$ cat src/rtl/spoc_absorb_if.sv
// ---------------------------------------------------------------------------
// spoc_absorb_if
// Handshake bundle between a bdi word producer / block consumer and
// spoc_absorb_buffer.
//
// Parameters:
//   PW    input word width in bits (8, 16 or 32)
//   RATE  block width in bits (64 or 128)
//
// Signals:
//   in_valid, in_ready, in_data[PW], in_size, in_last     word side
//   out_valid, out_ready, out_block[RATE], out_size,
//   out_partial, out_last                                 block side
//   err                                                   sticky protocol error
//   out_mask[RATE/8]                                      only with SPOC_ABSORB_MASK_EN
//
// Modports:
//   master  the environment (drives words, accepts blocks)
//   slave   the buffer itself
//
// Optional feature macro: SPOC_ABSORB_MASK_EN adds out_mask.
// ---------------------------------------------------------------------------
interface spoc_absorb_if #(
    parameter int unsigned PW   = 32,
    parameter int unsigned RATE = 64
);
    localparam int unsigned SW = $clog2(PW / 8) + 1;
    localparam int unsigned OW = $clog2(RATE / 8) + 1;

    logic             in_valid;
    logic             in_ready;
    logic [PW-1:0]    in_data;
    logic [SW-1:0]    in_size;
    logic             in_last;

    logic             out_valid;
    logic             out_ready;
    logic [RATE-1:0]  out_block;
    logic [OW-1:0]    out_size;
    logic             out_partial;
    logic             out_last;
    logic             err;
`ifdef SPOC_ABSORB_MASK_EN
    logic [RATE/8-1:0] out_mask;

    modport master (
        output in_valid, in_data, in_size, in_last, out_ready,
        input  in_ready, out_valid, out_block, out_size, out_partial,
               out_last, err, out_mask
    );

    modport slave (
        input  in_valid, in_data, in_size, in_last, out_ready,
        output in_ready, out_valid, out_block, out_size, out_partial,
               out_last, err, out_mask
    );
`else
    modport master (
        output in_valid, in_data, in_size, in_last, out_ready,
        input  in_ready, out_valid, out_block, out_size, out_partial,
               out_last, err
    );

    modport slave (
        input  in_valid, in_data, in_size, in_last, out_ready,
        output in_ready, out_valid, out_block, out_size, out_partial,
               out_last, err
    );
`endif
endinterface

$ cat src/rtl/spoc_absorb_buffer.sv
// ---------------------------------------------------------------------------
// spoc_absorb_buffer
// Block-assembly buffer for the SpoC AEAD datapaths. PW-bit bdi words are
// packed MSB-first into a RATE-bit block; partial blocks receive 10* byte
// padding (PAD_BYTE then zeros) and each finished block is handed to the
// permutation stage over a valid/ready handshake.
//
// Parameters:
//   PW        input word width (8, 16, 32)
//   RATE      block width (64 = SpoC-64, 128 = SpoC-128), multiple of PW
//   PAD_BYTE  first padding byte
//
// Ports:
//   clk   clock
//   rst   asynchronous active-low reset
//   clr   synchronous flush (returns everything, including err, to reset)
//   bus   spoc_absorb_if.slave (word input, block output, err, out_mask)
//
// Optional feature macro: SPOC_ABSORB_MASK_EN
//   When defined, bus.out_mask[RATE/8-1:0] flags data bytes of the block
//   (MSB bit = byte 0). When undefined the port is absent.
//
// Two states: FILL accepts one word per cycle, HOLD presents the padded
// block until the consumer takes it. All block-side outputs are registered;
// the padded image is computed from the next-state data at the closing word
// so out_valid and the block appear together one cycle after acceptance.
// ---------------------------------------------------------------------------
module spoc_absorb_buffer #(
    parameter int unsigned PW       = 32,
    parameter int unsigned RATE     = 64,
    parameter logic [7:0]  PAD_BYTE = 8'h80
) (
    input  logic          clk,
    input  logic          rst,
    input  logic          clr,
    spoc_absorb_if.slave  bus
);

    localparam int unsigned PB    = PW / 8;            // bytes per word
    localparam int unsigned NB    = RATE / 8;          // bytes per block
    localparam int unsigned WORDS = RATE / PW;         // words per block
    localparam int unsigned SW    = $clog2(PB) + 1;    // in_size width
    localparam int unsigned OW    = $clog2(NB) + 1;    // out_size width
    localparam int unsigned CW    = $clog2(WORDS) + 1; // word counter width

    typedef enum logic [0:0] {
        ST_FILL = 1'b0,
        ST_HOLD = 1'b1
    } state_t;

    // Build the padded block: data bytes below n, PAD_BYTE at n, zeros after.
    function automatic logic [RATE-1:0] pad_block(
        input logic [RATE-1:0] data,
        input logic [OW-1:0]   n
    );
        logic [RATE-1:0] res;
        res = '0;
        for (int i = 0; i < int'(NB); i++) begin
            if (OW'(i) < n) begin
                res[RATE-1-8*i -: 8] = data[RATE-1-8*i -: 8];
            end else if (OW'(i) == n) begin
                res[RATE-1-8*i -: 8] = PAD_BYTE;
            end else begin
                res[RATE-1-8*i -: 8] = 8'h00;
            end
        end
        return res;
    endfunction

`ifdef SPOC_ABSORB_MASK_EN
    // Byte-valid mask: bit NB-1-i is set when byte i carries data.
    function automatic logic [NB-1:0] data_mask(input logic [OW-1:0] n);
        logic [NB-1:0] res;
        res = '0;
        for (int i = 0; i < int'(NB); i++) begin
            res[NB-1-i] = (OW'(i) < n);
        end
        return res;
    endfunction
`endif

    // Architectural state and registered outputs.
    state_t          state_r;
    logic [CW-1:0]   word_cnt_r;
    logic [OW-1:0]   byte_cnt_r;
    logic [RATE-1:0] data_r;
    logic            in_ready_r;
    logic            out_valid_r;
    logic [RATE-1:0] out_block_r;
    logic [OW-1:0]   out_size_r;
    logic            out_partial_r;
    logic            out_last_r;
    logic            err_r;
`ifdef SPOC_ABSORB_MASK_EN
    logic [NB-1:0]   out_mask_r;
`endif

    // Next-word combinational path.
    logic            accept_s;
    logic            size_over_s;
    logic            size_short_s;
    logic [SW-1:0]   size_eff_s;
    logic [PW-1:0]   word_masked_s;
    logic [RATE-1:0] data_next_s;
    logic [OW-1:0]   bytes_next_s;
    logic            close_s;
    logic            err_set_s;

    // Size sanitising, byte masking and placement of the incoming word.
    always_comb begin
        accept_s      = bus.in_valid & in_ready_r;
        size_over_s   = (bus.in_size > SW'(PB));
        size_eff_s    = bus.in_size;
        size_short_s  = 1'b0;
        word_masked_s = '0;
        data_next_s   = data_r;

        // Oversized counts are clamped to a full word.
        if (size_over_s) begin
            size_eff_s = SW'(PB);
        end else begin
            size_eff_s = bus.in_size;
        end

        // A short word is only legal as the final word of a segment.
        if (!size_over_s && (bus.in_size < SW'(PB)) && !bus.in_last) begin
            size_short_s = 1'b1;
        end else begin
            size_short_s = 1'b0;
        end

        // Bytes at or beyond the valid count are stored as zero so padding
        // lands on a clean field.
        for (int b = 0; b < int'(PB); b++) begin
            if (SW'(b) < size_eff_s) begin
                word_masked_s[PW-1-8*b -: 8] = bus.in_data[PW-1-8*b -: 8];
            end else begin
                word_masked_s[PW-1-8*b -: 8] = 8'h00;
            end
        end

        // Word k goes to the k-th PW slot counted from the MSB end.
        for (int w = 0; w < int'(WORDS); w++) begin
            if (CW'(w) == word_cnt_r) begin
                data_next_s[RATE-1-w*PW -: PW] = word_masked_s;
            end else begin
                data_next_s[RATE-1-w*PW -: PW] = data_r[RATE-1-w*PW -: PW];
            end
        end

        bytes_next_s = byte_cnt_r + OW'(size_eff_s);
        // A short non-last word cannot be followed contiguously, so it
        // closes the block early as well.
        close_s      = bus.in_last | size_short_s |
                       (word_cnt_r == CW'(WORDS - 1));
        err_set_s    = size_over_s | size_short_s;
    end

    // FILL/HOLD state machine with all outputs registered.
    always_ff @(posedge clk or negedge rst) begin
        if (!rst) begin
            state_r       <= ST_FILL;
            word_cnt_r    <= '0;
            byte_cnt_r    <= '0;
            data_r        <= '0;
            in_ready_r    <= 1'b1;
            out_valid_r   <= 1'b0;
            out_block_r   <= '0;
            out_size_r    <= '0;
            out_partial_r <= 1'b0;
            out_last_r    <= 1'b0;
            err_r         <= 1'b0;
`ifdef SPOC_ABSORB_MASK_EN
            out_mask_r    <= '0;
`endif
        end else if (clr) begin
            state_r       <= ST_FILL;
            word_cnt_r    <= '0;
            byte_cnt_r    <= '0;
            data_r        <= '0;
            in_ready_r    <= 1'b1;
            out_valid_r   <= 1'b0;
            out_block_r   <= '0;
            out_size_r    <= '0;
            out_partial_r <= 1'b0;
            out_last_r    <= 1'b0;
            err_r         <= 1'b0;
`ifdef SPOC_ABSORB_MASK_EN
            out_mask_r    <= '0;
`endif
        end else begin
            case (state_r)
                ST_FILL: begin
                    if (accept_s) begin
                        data_r     <= data_next_s;
                        byte_cnt_r <= bytes_next_s;
                        word_cnt_r <= word_cnt_r + CW'(1);
                        err_r      <= err_r | err_set_s;
                        if (close_s) begin
                            state_r       <= ST_HOLD;
                            in_ready_r    <= 1'b0;
                            out_valid_r   <= 1'b1;
                            out_block_r   <= pad_block(data_next_s, bytes_next_s);
                            out_size_r    <= bytes_next_s;
                            out_partial_r <= (bytes_next_s < OW'(NB));
                            out_last_r    <= bus.in_last;
`ifdef SPOC_ABSORB_MASK_EN
                            out_mask_r    <= data_mask(bytes_next_s);
`endif
                        end else begin
                            state_r <= ST_FILL;
                        end
                    end else begin
                        state_r <= ST_FILL;
                    end
                end
                ST_HOLD: begin
                    // Consumption returns to FILL; no word is taken this cycle
                    // because in_ready is still low.
                    if (bus.out_ready) begin
                        state_r       <= ST_FILL;
                        word_cnt_r    <= '0;
                        byte_cnt_r    <= '0;
                        data_r        <= '0;
                        in_ready_r    <= 1'b1;
                        out_valid_r   <= 1'b0;
                        out_block_r   <= '0;
                        out_size_r    <= '0;
                        out_partial_r <= 1'b0;
                        out_last_r    <= 1'b0;
`ifdef SPOC_ABSORB_MASK_EN
                        out_mask_r    <= '0;
`endif
                    end else begin
                        state_r <= ST_HOLD;
                    end
                end
                default: begin
                    state_r       <= ST_FILL;
                    word_cnt_r    <= '0;
                    byte_cnt_r    <= '0;
                    data_r        <= '0;
                    in_ready_r    <= 1'b1;
                    out_valid_r   <= 1'b0;
                    out_block_r   <= '0;
                    out_size_r    <= '0;
                    out_partial_r <= 1'b0;
                    out_last_r    <= 1'b0;
`ifdef SPOC_ABSORB_MASK_EN
                    out_mask_r    <= '0;
`endif
                end
            endcase
        end
    end

    assign bus.in_ready    = in_ready_r;
    assign bus.out_valid   = out_valid_r;
    assign bus.out_block   = out_block_r;
    assign bus.out_size    = out_size_r;
    assign bus.out_partial = out_partial_r;
    assign bus.out_last    = out_last_r;
    assign bus.err         = err_r;
`ifdef SPOC_ABSORB_MASK_EN
    assign bus.out_mask    = out_mask_r;
`endif

endmodule

$ cat src/flat_wrapper.sv
// flat-port wrapper written by rule: the top's interface ports become plain ports
module spoc_absorb_buffer_flat 
#(
    parameter int unsigned PW       = 32,
    parameter int unsigned RATE     = 64,
    parameter logic [7:0]  PAD_BYTE = 8'h80
)
  (clk, rst, clr, bus_in_valid, bus_in_data, bus_in_size, bus_in_last, bus_out_ready, bus_in_ready, bus_out_valid, bus_out_block, bus_out_size, bus_out_partial, bus_out_last, bus_err);
  spoc_absorb_if #(.PW(PW), .RATE(RATE)) bus_i ();
  input  logic clk;
  input  logic rst;
  input  logic clr;
  input wire logic [$bits(bus_i.in_valid)-1:0] bus_in_valid;
  input wire logic [$bits(bus_i.in_data)-1:0] bus_in_data;
  input wire logic [$bits(bus_i.in_size)-1:0] bus_in_size;
  input wire logic [$bits(bus_i.in_last)-1:0] bus_in_last;
  input wire logic [$bits(bus_i.out_ready)-1:0] bus_out_ready;
  output wire logic [$bits(bus_i.in_ready)-1:0] bus_in_ready;
  output wire logic [$bits(bus_i.out_valid)-1:0] bus_out_valid;
  output wire logic [$bits(bus_i.out_block)-1:0] bus_out_block;
  output wire logic [$bits(bus_i.out_size)-1:0] bus_out_size;
  output wire logic [$bits(bus_i.out_partial)-1:0] bus_out_partial;
  output wire logic [$bits(bus_i.out_last)-1:0] bus_out_last;
  output wire logic [$bits(bus_i.err)-1:0] bus_err;
  assign bus_i.in_valid = bus_in_valid;
  assign bus_i.in_data = bus_in_data;
  assign bus_i.in_size = bus_in_size;
  assign bus_i.in_last = bus_in_last;
  assign bus_i.out_ready = bus_out_ready;
  assign bus_in_ready = bus_i.in_ready;
  assign bus_out_valid = bus_i.out_valid;
  assign bus_out_block = bus_i.out_block;
  assign bus_out_size = bus_i.out_size;
  assign bus_out_partial = bus_i.out_partial;
  assign bus_out_last = bus_i.out_last;
  assign bus_err = bus_i.err;
  spoc_absorb_buffer #(.PW(PW), .RATE(RATE), .PAD_BYTE(PAD_BYTE)) u_core (.clk(clk), .rst(rst), .clr(clr), .bus(bus_i));
endmodule
$ cat config.mk
export PLATFORM = asap7
export DESIGN_NAME = spoc_absorb_buffer_flat
export DESIGN_NICKNAME = d
export VERILOG_FILES = /design/src/rtl/spoc_absorb_if.sv /design/src/rtl/spoc_absorb_buffer.sv /design/src/flat_wrapper.sv
export SDC_FILE = /design/constraint.sdc
export NUM_CORES = 1
export LEC_CHECK = 0
export ABC_CLOCK_PERIOD_IN_PS = 410
export BUFFER_PORTS_ARGS = -buffer_cell BUFx4_ASAP7_75t_R
export CAP_MARGIN = 25
export CORE_MARGIN = 1.2
export CORE_UTILIZATION = 59
export CORNER = BC
export CTS_CLUSTER_DIAMETER = 50
export DETAILED_ROUTE_END_ITERATION = 6
export PLACE_DENSITY = 0.83
export SLEW_MARGIN = 5
export SYNTH_ARGS = -nofsm -noshare
export SYNTH_HDL_FRONTEND = slang
export SYNTH_SLANG_ARGS = --single-unit
$ cat constraint.sdc
# times in ps, capacitances in fF
create_clock -name clk -period 410 [get_ports clk]
set_input_delay 123 -clock clk [delete_from_list [all_inputs] [get_ports clk]]
set_output_delay 123 -clock clk [all_outputs]
set_load 5 [all_outputs]
$ cat asap7_excerpts/config.mk
# Excerpt of asap7/config.mk
# A value set with ?= is a default, which the design's own settings replace.
export DONT_USE_CELLS          = *x1p*_ASAP7* *xp*_ASAP7*
export DONT_USE_CELLS          += SDF* ICG*
export MIN_ROUTING_LAYER       ?= M2
export MIN_CLK_ROUTING_LAYER   ?= M4
export MAX_ROUTING_LAYER       ?= M7
$ cat asap7_excerpts/tech.lef
# Excerpt of asap7/lef/asap7_tech_1x_201209.lef
LAYER M1
  TYPE ROUTING ;
  DIRECTION VERTICAL ;
  PITCH 0.036 ;
  WIDTH 0.018 ;
END M1
LAYER M2
  TYPE ROUTING ;
  DIRECTION HORIZONTAL ;
  WIDTH 0.018 ;
  PITCH 0.045 0.036 ;
END M2
LAYER M3
  TYPE ROUTING ;
  DIRECTION VERTICAL ;
  PITCH 0.036 ;
  WIDTH 0.018 ;
END M3
LAYER M4
  TYPE ROUTING ;
  DIRECTION HORIZONTAL ;
  PITCH 0.048 ;
  WIDTH 0.024 ;
END M4
LAYER M5
  TYPE ROUTING ;
  DIRECTION VERTICAL ;
  PITCH 0.048 ;
  WIDTH 0.024 ;
END M5
LAYER M6
  TYPE ROUTING ;
  DIRECTION HORIZONTAL ;
  PITCH 0.064 ;
  WIDTH 0.032 ;
END M6
LAYER M7
  TYPE ROUTING ;
  DIRECTION VERTICAL ;
  PITCH 0.064 ;
  WIDTH 0.032 ;
  TYPE ROUTING ;
  DIRECTION VERTICAL ;
END M7
# Excerpt of asap7/lef/asap7sc7p5t_28_R_1x_220121a.lef
SITE asap7sc7p5t
  CLASS CORE ;
  SIZE 0.054 BY 0.270 ;
END asap7sc7p5t
$ cat asap7_excerpts/setRC.tcl
# Excerpt of asap7/setRC.tcl
# kohm/um and fF/um, for estimates until the routed wires are extracted.
set_layer_rc -layer M2 -resistance 4.62311E-02 -capacitance 1.84542E-01
set_layer_rc -layer M3 -resistance 3.63251E-02 -capacitance 1.53955E-01
set_layer_rc -layer M4 -resistance 2.03083E-02 -capacitance 1.89434E-01
set_layer_rc -layer M5 -resistance 1.93005E-02 -capacitance 1.71593E-01
set_layer_rc -layer M6 -resistance 1.18619E-02 -capacitance 1.76146E-01
set_layer_rc -layer M7 -resistance 1.25311E-02 -capacitance 1.47030E-01
set_wire_rc -signal -resistance 3.23151E-02 -capacitance 1.73323E-01
set_wire_rc -clock -resistance 5.13971E-02 -capacitance 1.44549E-01
$ cat asap7_excerpts/cells.lib
/* Excerpt of the cell library that the flow read, with its values unchanged. It holds, for a
   selection of cell families, the type with the most total area after synthesis of the first run.
   It also covers part of the worst setup path after synthesis of the first run. Delay tables are
   given for some arcs of that path. Where several tables fit an arc's edges, the slowest sets its
   delay; tables that set no delay on this path are left out. All files have the units and
   conditions of the first. Everything else is left out. */
/* asap7/lib/NLDM/asap7sc7p5t_AO_RVT_FF_nldm_211120.lib.gz */
library (asap7sc7p5t_AO_RVT_FF_nldm_211120) {
  delay_model : table_lookup;
  capacitive_load_unit (1,ff);
  leakage_power_unit : "1pW";
  time_unit : "1ps";
  voltage_unit : "1V";
  nom_temperature : 0;
  nom_voltage : 0.77;
  operating_conditions (PVT_0P77V_0C) {
    process : 1;
    temperature : 0;
    voltage : 0.77;
  }
  cell (AO21x1_ASAP7_75t_R) {
    area : 0.08748;
    leakage_power () {
      value : 82.0151;
    }
    pin (Y) {
      direction : output;
      function : "(A1 * A2) + (B)";
      max_capacitance : 46.08;
    }
    pin (A1) {
      direction : input;
      capacitance : 0.620008;
    }
    pin (A2) {
      direction : input;
      capacitance : 0.634173;
    }
    pin (B) {
      direction : input;
      capacitance : 0.634463;
    }
  }
}
/* asap7/lib/NLDM/asap7sc7p5t_OA_RVT_FF_nldm_211120.lib.gz */
library (asap7sc7p5t_OA_RVT_FF_nldm_211120) {
  cell (OAI22x1_ASAP7_75t_R) {
    area : 0.1458;
    leakage_power () {
      value : 120.078;
    }
    pin (Y) {
      direction : output;
      function : "(!A1 * !A2) + (!B1 * !B2)";
      max_capacitance : 46.08;
    }
    pin (A1) {
      direction : input;
      capacitance : 1.19764;
    }
    pin (A2) {
      direction : input;
      capacitance : 1.33519;
    }
    pin (B1) {
      direction : input;
      capacitance : 1.10439;
    }
    pin (B2) {
      direction : input;
      capacitance : 1.24926;
    }
  }
}
/* asap7/lib/NLDM/asap7sc7p5t_SIMPLE_RVT_FF_nldm_211120.lib.gz */
library (asap7sc7p5t_SIMPLE_RVT_FF_nldm_250407) {
  lu_table_template (delay_template_7x7) {
    variable_1 : input_net_transition;
    variable_2 : total_output_net_capacitance;
  }
  cell (NAND2x1_ASAP7_75t_R) {
    area : 0.08748;
    cell_leakage_power : 73.0228;
    leakage_power () {
      value : 73.0228;
    }
    pin (Y) {
      direction : output;
      function : "(!A) + (!B)";
      max_capacitance : 46.08;
    }
    pin (A) {
      direction : input;
      capacitance : 1.07898;
    }
    pin (B) {
      direction : input;
      capacitance : 1.08055;
    }
  }
  cell (NOR2x1_ASAP7_75t_R) {
    area : 0.08748;
    cell_leakage_power : 45.8729;
    leakage_power () {
      value : 45.8729;
    }
    pin (Y) {
      direction : output;
      function : "(!A * !B)";
      max_capacitance : 46.08;
    }
    pin (A) {
      direction : input;
      capacitance : 1.08944;
    }
    pin (B) {
      direction : input;
      capacitance : 1.10419;
    }
  }
  cell (OR3x1_ASAP7_75t_R) {
    area : 0.08748;
    pin (Y) {
      direction : output;
      function : "(A) + (B) + (C)";
      max_capacitance : 46.08;
      timing () {
        related_pin : "A";
        timing_sense : positive_unate;
        timing_type : combinational;
        cell_fall (delay_template_7x7) {
          index_1 ("5, 10, 20, 40, 80, 160, 320");
          index_2 ("0.72, 1.44, 2.88, 5.76, 11.52, 23.04, 46.08");
          values ( \
            "17.9991, 20.5635, 24.8166, 32.2026, 45.8747, 72.5993, 125.823", \
            "19.2306, 21.7854, 26.045, 33.4353, 47.1098, 73.841, 127.065", \
            "22.079, 24.6317, 28.8915, 36.2849, 49.9621, 76.7037, 129.928", \
            "26.5332, 29.1725, 33.542, 41.0852, 54.8386, 81.5859, 134.822", \
            "33.1559, 35.8486, 40.2492, 47.8224, 61.7935, 88.764, 142.04", \
            "43.2044, 46.103, 50.6897, 58.3465, 72.2511, 99.2284, 152.798", \
            "59.3552, 62.4705, 67.4788, 75.4555, 89.3861, 116.242, 169.615" \
          );
        }
      }
    }
    pin (A) {
      direction : input;
      capacitance : 0.653695;
    }
    pin (B) {
      direction : input;
      capacitance : 0.613187;
    }
    pin (C) {
      direction : input;
      capacitance : 0.646268;
    }
  }
  cell (XNOR2x1_ASAP7_75t_R) {
    area : 0.17496;
    pin (Y) {
      direction : output;
      function : "(A * B) + (!A * !B)";
      max_capacitance : 46.08;
      timing () {
        related_pin : "B";
        timing_sense : positive_unate;
        timing_type : combinational;
        when : "A";
        cell_rise (delay_template_7x7) {
          index_1 ("5, 10, 20, 40, 80, 160, 320");
          index_2 ("0.72, 1.44, 2.88, 5.76, 11.52, 23.04, 46.08");
          values ( \
            "14.3222, 15.7682, 18.2231, 22.494, 30.3464, 45.5787, 75.8628", \
            "15.2475, 16.6891, 19.1478, 23.4367, 31.2991, 46.5346, 76.8268", \
            "16.9695, 18.4264, 20.9045, 25.2026, 33.086, 48.3294, 78.6228", \
            "19.5197, 21.0044, 23.5344, 27.9265, 35.9312, 51.2158, 81.4997", \
            "23.2016, 24.7284, 27.3424, 31.7906, 39.8175, 55.2088, 85.5677", \
            "27.9449, 29.6063, 32.3423, 36.9622, 45.0867, 60.4646, 90.863", \
            "33.4665, 35.3585, 38.4442, 43.3694, 51.7756, 67.3256, 97.8166" \
          );
        }
      }
    }
    pin (A) {
      direction : input;
      capacitance : 1.68122;
    }
    pin (B) {
      direction : input;
      capacitance : 1.69924;
    }
  }
}
/* asap7/lib/NLDM/asap7sc7p5t_SEQ_RVT_FF_nldm_220123.lib */
library (asap7sc7p5t_SEQ_RVT_FF_nldm_220123) {
  cell (DFFASRHQNx1_ASAP7_75t_R) {
    area : 0.37908;
    leakage_power () {
      value : 190.671;
    }
    pin (QN) {
      direction : output;
      function : "IQN";
      max_capacitance : 46.08;
    }
    pin (CLK) {
      direction : input;
      capacitance : 0.503152;
    }
    pin (D) {
      direction : input;
      capacitance : 0.623429;
    }
    pin (RESETN) {
      direction : input;
      capacitance : 0.802909;
    }
    pin (SETN) {
      direction : input;
      capacitance : 1.16446;
    }
    ff (IQN,IQNN) {
      clear : "!SETN";
      clocked_on : "CLK";
      next_state : "!D";
      preset : "!RESETN";
    }
  }
}
; ---- Cells and area after synthesis of the first run, for the excerpt's cell types
[synth_cell_usage]
columns = cell, n, area_um2
row1 = DFFASRHQNx1, 144, 54.588
row2 = AO21x1, 99, 8.661
row3 = NAND2x1, 74, 6.474
row4 = OAI22x1, 42, 6.124
row5 = NOR2x1, 58, 5.074
row6 = OR3x1, 13, 1.137
row7 = XNOR2x1, 1, 0.175
row8 = types not in the excerpt (33), 353, 31.639
row9 = all cells, 784, 113.870

; ---- Cell delays on the worst setup path before layout of the first run
; Ideal clock, no wire load.
[synth_path_start]
path_kind = input port to flip-flop
input_arrival_ps = 123.0
[synth_arcs]
columns = cell, arc, edges, in_slew_ps, fanout, load_fF, arc_delay_ps, out_arrival_ps
row1 = BUFx6f, A->Y, fall->fall, 0.0, 7, 7.59, 12.5, 135.5
row2 = OR3x1, C->Y, fall->fall, 9.8, 1, 0.58, 20.1, 155.6
row3 = BUFx2, A->Y, fall->fall, 8.2, 4, 5.18, 19.7, 175.2
row4 = FAx1, B->CON, fall->rise, 15.9, 1, 1.68, 23.2, 198.5
row5 = XNOR2x1, B->Y, rise->rise, 41.9, 2, 2.03, 22.2, 220.7
row6 = XNOR2x2, B->Y, rise->fall, 23.0, 7, 3.88, 32.1, 252.8
row7 = OR3x1, A->Y, fall->fall, 14.6, 1, 1.33, 22.7, 275.5
row8 = BUFx6f, A->Y, fall->fall, 11.6, 9, 9.48, 17.3, 292.8
row9 = BUFx12f, A->Y, fall->fall, 11.5, 10, 6.61, 14.6, 307.4
row10 = OAI21x1, A2->Y, fall->rise, 7.0, 1, 0.52, 7.6, 314.9
row11 = AO32x2, A3->Y, rise->rise, 10.3, 1, 0.62, 20.2, 335.1
[synth_path_end]
arrival_time_ps = 335.1
t_required_ps = 395.1
slack_ps = 60.0

==> results of run 1 <==
[metal layers]
| metal | GRT usage, % | vias to the layer above |
|---|---|---|
| M3 | 21.2 | 718 |
| M6 | 0 | 0 |
| M1 | - | 2978 |
| M5 | 3.22 | 5 |
| M4 | 3.45 | 104 |
| M7 | 0 | - |
| M2 | 26.3 | 4528 |
[metrics by stage]
stage	power, mW	std cells	setup slack [ps]	hold WS, ps
finish	1.65	1128	84.7	38.2
global route	1.70	1128	80.4	39.4
CTS	1.65	1128	88.4	38.4
detailed placement	1.10	1096	28.0	38.0
global placement	1.10	1096	31.0	37.7
floorplan	0.976	927	60.0	36.8
[registers in the layout (all words and copies together), names as in the netlist]
name                    cells
u_core.bus.err              1
u_core.bus.in_ready         1
u_core.bus.out_block       64
u_core.bus.out_last         1
u_core.bus.out_partial      1
u_core.bus.out_size         4
u_core.bus.out_valid        1
u_core.byte_cnt_r           4
u_core.data_r              64
u_core.state_r              1
u_core.word_cnt_r           2
[final cells by class]
class	instances	share of cell area, %
Sequential cell	144	39.8
Multi-Input combinational cell	487	36.5
Timing Repair Buffer	130	10.0
Tie cell	144	4.60
Clock buffer	26	3.60
Inverter	91	2.95
Tap cell	100	2.13
Clock inverter	6	0.362
[kinds of logic after synthesis]
logic type,share of synthesized area [%]
compound gates,26.1
xor+xnor,0.576
fa+ha+maj,0.179
buf+inv,8.14
flops,47.9
other cells,0.0384
simple gates,17.0
[worst reg2reg max path, stage delays in order, from the launching register on]
cell	delay, ps
DFFASRHQNx1_ASAP7_75t_R	51
OR3x1_ASAP7_75t_R	38
FAx1_ASAP7_75t_R	29
XNOR2x1_ASAP7_75t_R	23
XNOR2x2_ASAP7_75t_R	33
OR3x1_ASAP7_75t_R	29
BUFx3_ASAP7_75t_R	28
OA211x2_ASAP7_75t_R	32
AO21x1_ASAP7_75t_R	16
[worst max-delay path by stage]
stage	startpoint	endpoint	slack, ps	cells after the start
global placement	bus_in_size[0]	u_core.bus.out_block[51]$_DFFE_PN0P_	31	10
detailed placement	bus_in_size[0]	u_core.bus.out_block[54]$_DFFE_PN0P_	28	10
finish	bus_in_size[0]	u_core.bus.out_block[52]$_DFFE_PN0P_	85	10
CTS	bus_in_size[0]	u_core.bus.out_block[52]$_DFFE_PN0P_	88	10
global route	bus_in_size[0]	u_core.bus.out_block[53]$_DFFE_PN0P_	80	10
floorplan	bus_in_size[2]	u_core.bus.out_block[47]$_DFFE_PN0P_	60	11
[power by group]
| group | total [mW] | switching (mW) | internal (mW) |
|---|---|---|---|
| Combinational | 0.590 | 0.339 | 0.250 |
| Sequential | 0.510 | 0.0564 | 0.454 |
| Clock | 0.551 | 0.211 | 0.340 |
| Total | 1.65 | 0.607 | 1.04 |
[layout by cell type (no fill, tap or decap), types with 3 or more instances in the layout]
| master | instances |
|---|---|
| BUFx10_ASAP7_75t_R | 16 |
| BUFx4_ASAP7_75t_R | 114 |
| XNOR2x2_ASAP7_75t_R | 3 |
| AND2x2_ASAP7_75t_R | 30 |
| TIEHIx1_ASAP7_75t_R | 144 |
| AO32x1_ASAP7_75t_R | 5 |
| BUFx12_ASAP7_75t_R | 5 |
| AND3x1_ASAP7_75t_R | 22 |
| OA21x2_ASAP7_75t_R | 14 |
| AO22x1_ASAP7_75t_R | 12 |
| OAI22x1_ASAP7_75t_R | 42 |
| NOR2x1_ASAP7_75t_R | 57 |
| BUFx2_ASAP7_75t_R | 3 |
| AO221x1_ASAP7_75t_R | 4 |
| OR4x1_ASAP7_75t_R | 8 |
| OA211x2_ASAP7_75t_R | 49 |
| INVx3_ASAP7_75t_R | 4 |
| OAI21x1_ASAP7_75t_R | 16 |
| BUFx6f_ASAP7_75t_R | 6 |
| NAND2x1_ASAP7_75t_R | 73 |
| BUFx3_ASAP7_75t_R | 10 |
| AO21x1_ASAP7_75t_R | 99 |
| OR3x1_ASAP7_75t_R | 13 |
| AO21x2_ASAP7_75t_R | 7 |
| OR2x2_ASAP7_75t_R | 3 |
| AOI21x1_ASAP7_75t_R | 15 |
| DFFASRHQNx1_ASAP7_75t_R | 144 |
| INVx1_ASAP7_75t_R | 89 |
==> results.md, run 1 <==
| Metric | This run |
|---|---|
| Mean instance size in the synthesized netlist | 0.145 um2 |
| TritonCTS Buffers | 17 |
| Post-route M2 wirelength | 811 um |
| Total of endpoints with negative setup slack in the final report | 0 |
| Most common library cells after synthesis | DFFASRHQNx1_ASAP7_75t_R (144), AO21x1_ASAP7_75t_R (99), INVx1_ASAP7_75t_R (89), NAND2x1_ASAP7_75t_R (74), NOR2x1_ASAP7_75t_R (58) |
| Slew at the pin with the worst max-slew slack | 231 ps |
| Hold Path Stages | 1 |
| Final number of hold-violating endpoints | 0 |
| Clk Tree Root Cell | BUFx4_ASAP7_75t_R |
| Max Clock Skew | 3.96 ps |
| Die area | 265 um2 |
| Post-CTS Resized | 0 |
| Crit start category | input pin |
| Area after detailed placement | 132 um2 |
| Minimum period implied by the final worst setup slack | 325 ps |
| Critical path endpoint category | register |
| Highest Clock Rate | 3.07 GHz |
| Router iterations before antenna repair | 4 |
| TritonCTS clock tree | built |
| Post-route ant nets | 0 |
| Die boundary height | 16.3 um |
| Clock insertion delay at the later pin of the skew report | 62 ps |
| Average wire length per cell after detail routing | 2.11 um |
| Final Core Density | 73.4% |
| Final weighted congestion in routability-driven placement | 0.561 |
| Number of distinct library cells after synthesis | 40 |
| Crit share post-route | 79.3% |
| Ranking of synthesized cells by area | DFFASRHQNx1_ASAP7_75t_R (48%), AO21x1_ASAP7_75t_R (7.6%), NAND2x1_ASAP7_75t_R (5.7%), OAI22x1_ASAP7_75t_R (5.4%), OA211x2_ASAP7_75t_R (5.0%) |
| Ports | 114 |
| Pins Over Slew Limit | 0 |
| Register bit total from synthesis | 144 |
| Overflow after GRT | 0 |
| Hold-critical path endpoint | u_core.data_r[29]$_DFFE_PN0P_ |
| Static leakage | 67.0 nW |
| Core Area | 187 um2 |
| Cell family contributing the most delay on the critical path | simple AND/OR/NAND/NOR gates |
| CTS sink cnt | 144 |
| Area growth, synth to finish | 20.4% |
| Cell with the most instances after synthesis | DFFASRHQNx1_ASAP7_75t_R |
| Setup repair after global routing missed its margin | no |
| Pwr Density | 12000 mW/mm2 |
| Number of vias after detailed routing | 8333 |
| Most area-hungry cell type in the Yosys netlist | DFFASRHQNx1_ASAP7_75t_R |
| Clock transition at the register clock pins on the worst setup and hold paths after CTS | 11 ps |
| Most numerous cell on the critical path | OR3x1_ASAP7_75t_R |
| Area fraction of the dominant cell type after synthesis | 47.9% |
| Type of the setup path with the least slack | input pin to register |
| Number of setup buffers added after CTS | 0 |
| Top FF cell, synth | DFFASRHQNx1_ASAP7_75t_R |
| Number of max-cap violations | 0 |
| Register area share after synthesis | 47.9% |
| Data required time at the worst endpoint | 463 ps |
| Initial standard-cell utilization of the core | 61.0% |
| Crit path buf inv count | 3 |
| Worst slew margin | 27.7% |
| Highest fanout seen on the critical path | 16 |
| Final design instance area without fill | 137 um2 |
| Number of global-route vias before repair | 7417 |
| Routed length on M3 | 1130 um |
| Row count | 50 |
| Fill cell total of the finished layout | 981 |
| Worst reg2reg path startpoint | u_core.byte_cnt_r[0]$_DFFE_PN0P_ |
| Area taken by flip-flops and latches | 54.6 um2 |
| Setup slack of the most critical reg-to-reg path | 125 ps |
| Via count normalized by instance count | 7.39 |
| Total Routing Usage GR | 11.0% |
| Highest ir drop seen on vdd | 4.26 mV |
| Clock tree buffer depth | 2 |
| Routed length on M4 | 354 um |
| Slowest Stage Delay on Critical Path | 35 ps |
| Total Negative Setup Slacks | 0 ps |
| Share of post-route cells with drive strength above 1 | 27.0% |
| Number of nets in the layout | 1057 |
| Top routing layer in use | M6 |
| Synth async-reset ratio | 100% |
| Number of instances in the synthesized netlist | 784 |
| Synth Cell Area | 114 um2 |
| Maximum number of pins on one net before global-route repair | 98 |
| Endpoint of the most critical register-to-register path | u_core.bus.out_block[52]$_DFFE_PN0P_ |
| Warning count from the yosys run | 1 |
| Type of the tightest min-delay check | register to register |
| Total Routed Length | 2390 um |
| Worst r2r path cells | 8 |
| Worst Min Path Start | u_core.data_r[29]$_DFFE_PN0P_ |
| Chip Width | 16.3 um |
| Cells traversed along the worst timing path | BUFx4 > INVx1 > OR3x1 > FAx1 > XNOR2x1 > XNOR2x2 > OR3x1 > BUFx3 > OA211x2 > AO21x1 |
| Placed wire-length estimate after detailed placement | 1660 um |
| Diodes inserted | 0 |
| Cell with the largest stage delay on the worst path | OR3x1_ASAP7_75t_R |
| Global-route wire length before repair | 3770 um |
| Result of the run | complete, no violations |
| Iter 0 DRT Violations | 218 |
| Hold-fix buffers, CTS | 0 |
| Port Buffers | 113 |
| Area of combinational cells with multiple inputs | 50.1 um2 |
| Number of levels the H-tree was split into | 4 |
| Number of DRC violations after detailed routing | 0 |
| Arrival time of data at the critical path endpoint | 378 ps |
No activity file was read; power rests on OpenSTA's default activity.
==> inputs of run 2 (changes only) <==
- ABC_CLOCK_PERIOD_IN_PS: 410 -> 310
- clock period: 410 -> 310 ps (I/O delays scaled with it)
==> run 2 against run 1 <==
  * Flip-flop and latch count unchanged
  * Clock skew up 5.6 ps
  * Combinational power up 32%
  * Worst hold slack worse by 4.7 ps
  * Highest routed layer is now M5
  * Via count up 0.32%
  * Critical endpoint is now u_core.bus.out_block[39]$_DFFE_PN0P_
  * Power up 29%
  * Clock-buffer cell count down 4
  * Core utilization up 0.50 points
  * Critical path type is now register to register
==> results.md, run 2 (synthesis gave the netlist of run 1 again) <==
| Metric | This run |
|---|---|
| Result of the run | complete, no violations |
| Via count normalized by instance count | 7.34 |
| Crit share post-route | 83.9% |
| Overflow after GRT | 0 |
| Die area | 265 um2 |
| Global-route track usage on M2 | 26.8% |
| Iter 0 DRT Violations | 197 |
| Maximum number of pins on one net before global-route repair | 65 |
| Ports | 114 |
| Post-route ant nets | 0 |
| Number of max-cap violations | 0 |
| TritonCTS Buffers | 17 |
| Endpoint of the most critical register-to-register path | u_core.bus.out_block[39]$_DFFE_PN0P_ |
| Number of cells in the design after placement | 1109 |
| Total Routed Length | 2400 um |
| Number of global-route vias before repair | 7571 |
| Clk Tree Root Cell | BUFx4_ASAP7_75t_R |
| M4 global-route usage | 3.13% |
| Cells traversed along the worst timing path | OR3x1 > FAx1 > XNOR2x1 > XNOR2x2 > OR3x1 > BUFx6f > AO21x1 > OAI22x1 |
| Max Clock Skew | 9.51 ps |
| Highest ir drop seen on vdd | 5.56 mV |
| Highest Clock Rate | 3.84 GHz |
| Slowest Stage Delay on Critical Path | 51 ps |
| Termination of the worst setup path | u_core.bus.out_block[39]$_DFFE_PN0P_ |
| Total Routing Usage GR | 11.1% |
| Die boundary height | 16.3 um |
| Number of vias after detailed routing | 8360 |
| Pins Over Slew Limit | 0 |
| Hold-fix buffers, CTS | 0 |
| Average wire length per cell after detail routing | 2.11 um |
| Diodes inserted | 0 |
| Critical path endpoint category | register |
| Core Area | 187 um2 |
| Worst reg2reg path startpoint | u_core.byte_cnt_r[0]$_DFFE_PN0P_ |
| Clock insertion delay at the later pin of the skew report | 67 ps |
| Critical path origin | u_core.byte_cnt_r[0]$_DFFE_PN0P_ |
| Arrival time of data at the critical path endpoint | 305 ps |
| Crit path setup slack, layout | 49.8 ps |
| Fill cell total of the finished layout | 995 |
| Worst r2r path cells | 8 |
| Number of DRC violations after detailed routing | 0 |
| Final Instance Count excl. Fillers | 1139 |
| Row count | 50 |
| Clock tree buffer depth | 2 |
| M3 track demand over resource in global routing | 21.3% |
| Router iterations before antenna repair | 4 |
| Port Buffers | 113 |
| Worst setup slack after placement | -3.99 ps |
| Crit start category | register |
| Grt peak-use layer | M2 |
| Placed wire-length estimate after detailed placement | 1700 um |
| Type of the setup path with the least slack | register to register |
| Initial standard-cell utilization of the core | 61.0% |
| Worst slew margin | 55.8% |
| Data required time at the worst endpoint | 355 ps |
| Final number of hold-violating endpoints | 0 |
| Pwr Density | 15500 mW/mm2 |
| Type of the tightest min-delay check | input pin to asynchronous set/reset pin |
| CTS sink cnt | 144 |
| Share of post-route cells with drive strength above 1 | 27.9% |
| Highest fanout seen on the critical path | 18 |
| Total of endpoints with negative setup slack in the final report | 0 |
| Setup repair after global routing missed its margin | no |
| Static leakage | 67.9 nW |
| Minimum period implied by the final worst setup slack | 260 ps |
| Slew at the pin with the worst max-slew slack | 141 ps |
| Cell with the largest stage delay on the worst path | DFFASRHQNx1_ASAP7_75t_R |
| Clock transition at the register clock pins on the worst setup and hold paths after CTS | 14 ps |
| Global-route wire length before repair | 3810 um |
| Final weighted congestion in routability-driven placement | 0.571 |
| Setup slack of the most critical reg-to-reg path | 50 ps |
| Number of setup buffers added after CTS | 0 |
| Most numerous cell on the critical path | OR3x1_ASAP7_75t_R |
| Number of nets in the layout | 1070 |
| TritonCTS clock tree | built |
| Area growth, synth to finish | 21.2% |
| Most frequent cells in the layout | DFFASRHQNx1_ASAP7_75t_R (144), TIEHIx1_ASAP7_75t_R (144), BUFx4_ASAP7_75t_R (114) |
| Chip Width | 16.3 um |
| Number of levels the H-tree was split into | 4 |
| Post-CTS Resized | 0 |
run 2: cell types whose count changed in the layout (fill, tap and decap cells not counted):
cell	before	now
BUFx12_ASAP7_75t_R	5	2
BUFx2_ASAP7_75t_R	3	1
BUFx3_ASAP7_75t_R	10	18
BUFx6f_ASAP7_75t_R	6	11
BUFx8_ASAP7_75t_R	1	2
INVx1_ASAP7_75t_R	89	88
INVx2_ASAP7_75t_R	1	2
INVx3_ASAP7_75t_R	4	5
INVx4_ASAP7_75t_R	1	2
run 2: where the power goes:
part / switching, mW / total (mW) / internal [mW] / leakage (nW)
clock: 0.283 / 0.680 / 0.397 / 4.48
sequential: 0.0758 / 0.676 / 0.600 / 14.9
combinational: 0.453 / 0.781 / 0.328 / 48.5
total: 0.812 / 2.14 / 1.32 / 67.9
run 2: how the worst min path moves through the flow:
stage | to | slack (ps) | depth (start not counted)
detailed placement | u_core.data_r[28]$_DFFE_PN0P_ | 38 | 1
CTS | u_core.bus.out_valid$_DFFE_PN0P_ | 37 | 1
floorplan | u_core.data_r[28]$_DFFE_PN0P_ | 37 | 1
global route | u_core.bus.out_valid$_DFFE_PN0P_ | 33 | 1
global placement | u_core.data_r[28]$_DFFE_PN0P_ | 38 | 1
finish | u_core.bus.out_valid$_DFFE_PN0P_ | 33 | 1
run 2: final cells by class:
class	count	area (um2)	area share (%)
clock inverter	8	0.656	0.475
tie	144	6.30	4.56
sequential	144	54.6	39.6
multi-input combinational	487	50.1	36.3
clock buffer	22	4.26	3.09
timing repair buffer	143	15.1	11.0
inverter	91	4.05	2.94
tap	100	2.92	2.11
run 2: critical path, delay by kind of cell, from the launching register on:
family,cells,cell delay [ps]
xor gates and xnor gates,2,55
and+or+nand+nor,2,54
DFF,1,51
AOI/OAI and AO/OA,2,33
adders and majority gates,1,23
buffers and inverters,1,19
run 2: stage by stage:
stage	TNS (ps)	hold WS (ps)	total power [mW]	utilization, %	cell area, um2
after global placement	-17.8	37.7	1.45	71.3	133
after global routing	0	32.6	2.20	73.9	138
after CTS	0	37.4	2.13	73.9	138
final	0	33.5	2.14	73.9	138
after floorplan	-13.3	36.8	1.29	-	120
after detailed placement	-32.2	38.1	1.46	71.3	133
run 2: per-layer routing:
metal  up-vias  routed length, um
M5           0                 83
M2        4637                839
M6           0                  0
M1        3002                  -
M7           -                  0
M3         638               1170
M4          83                314
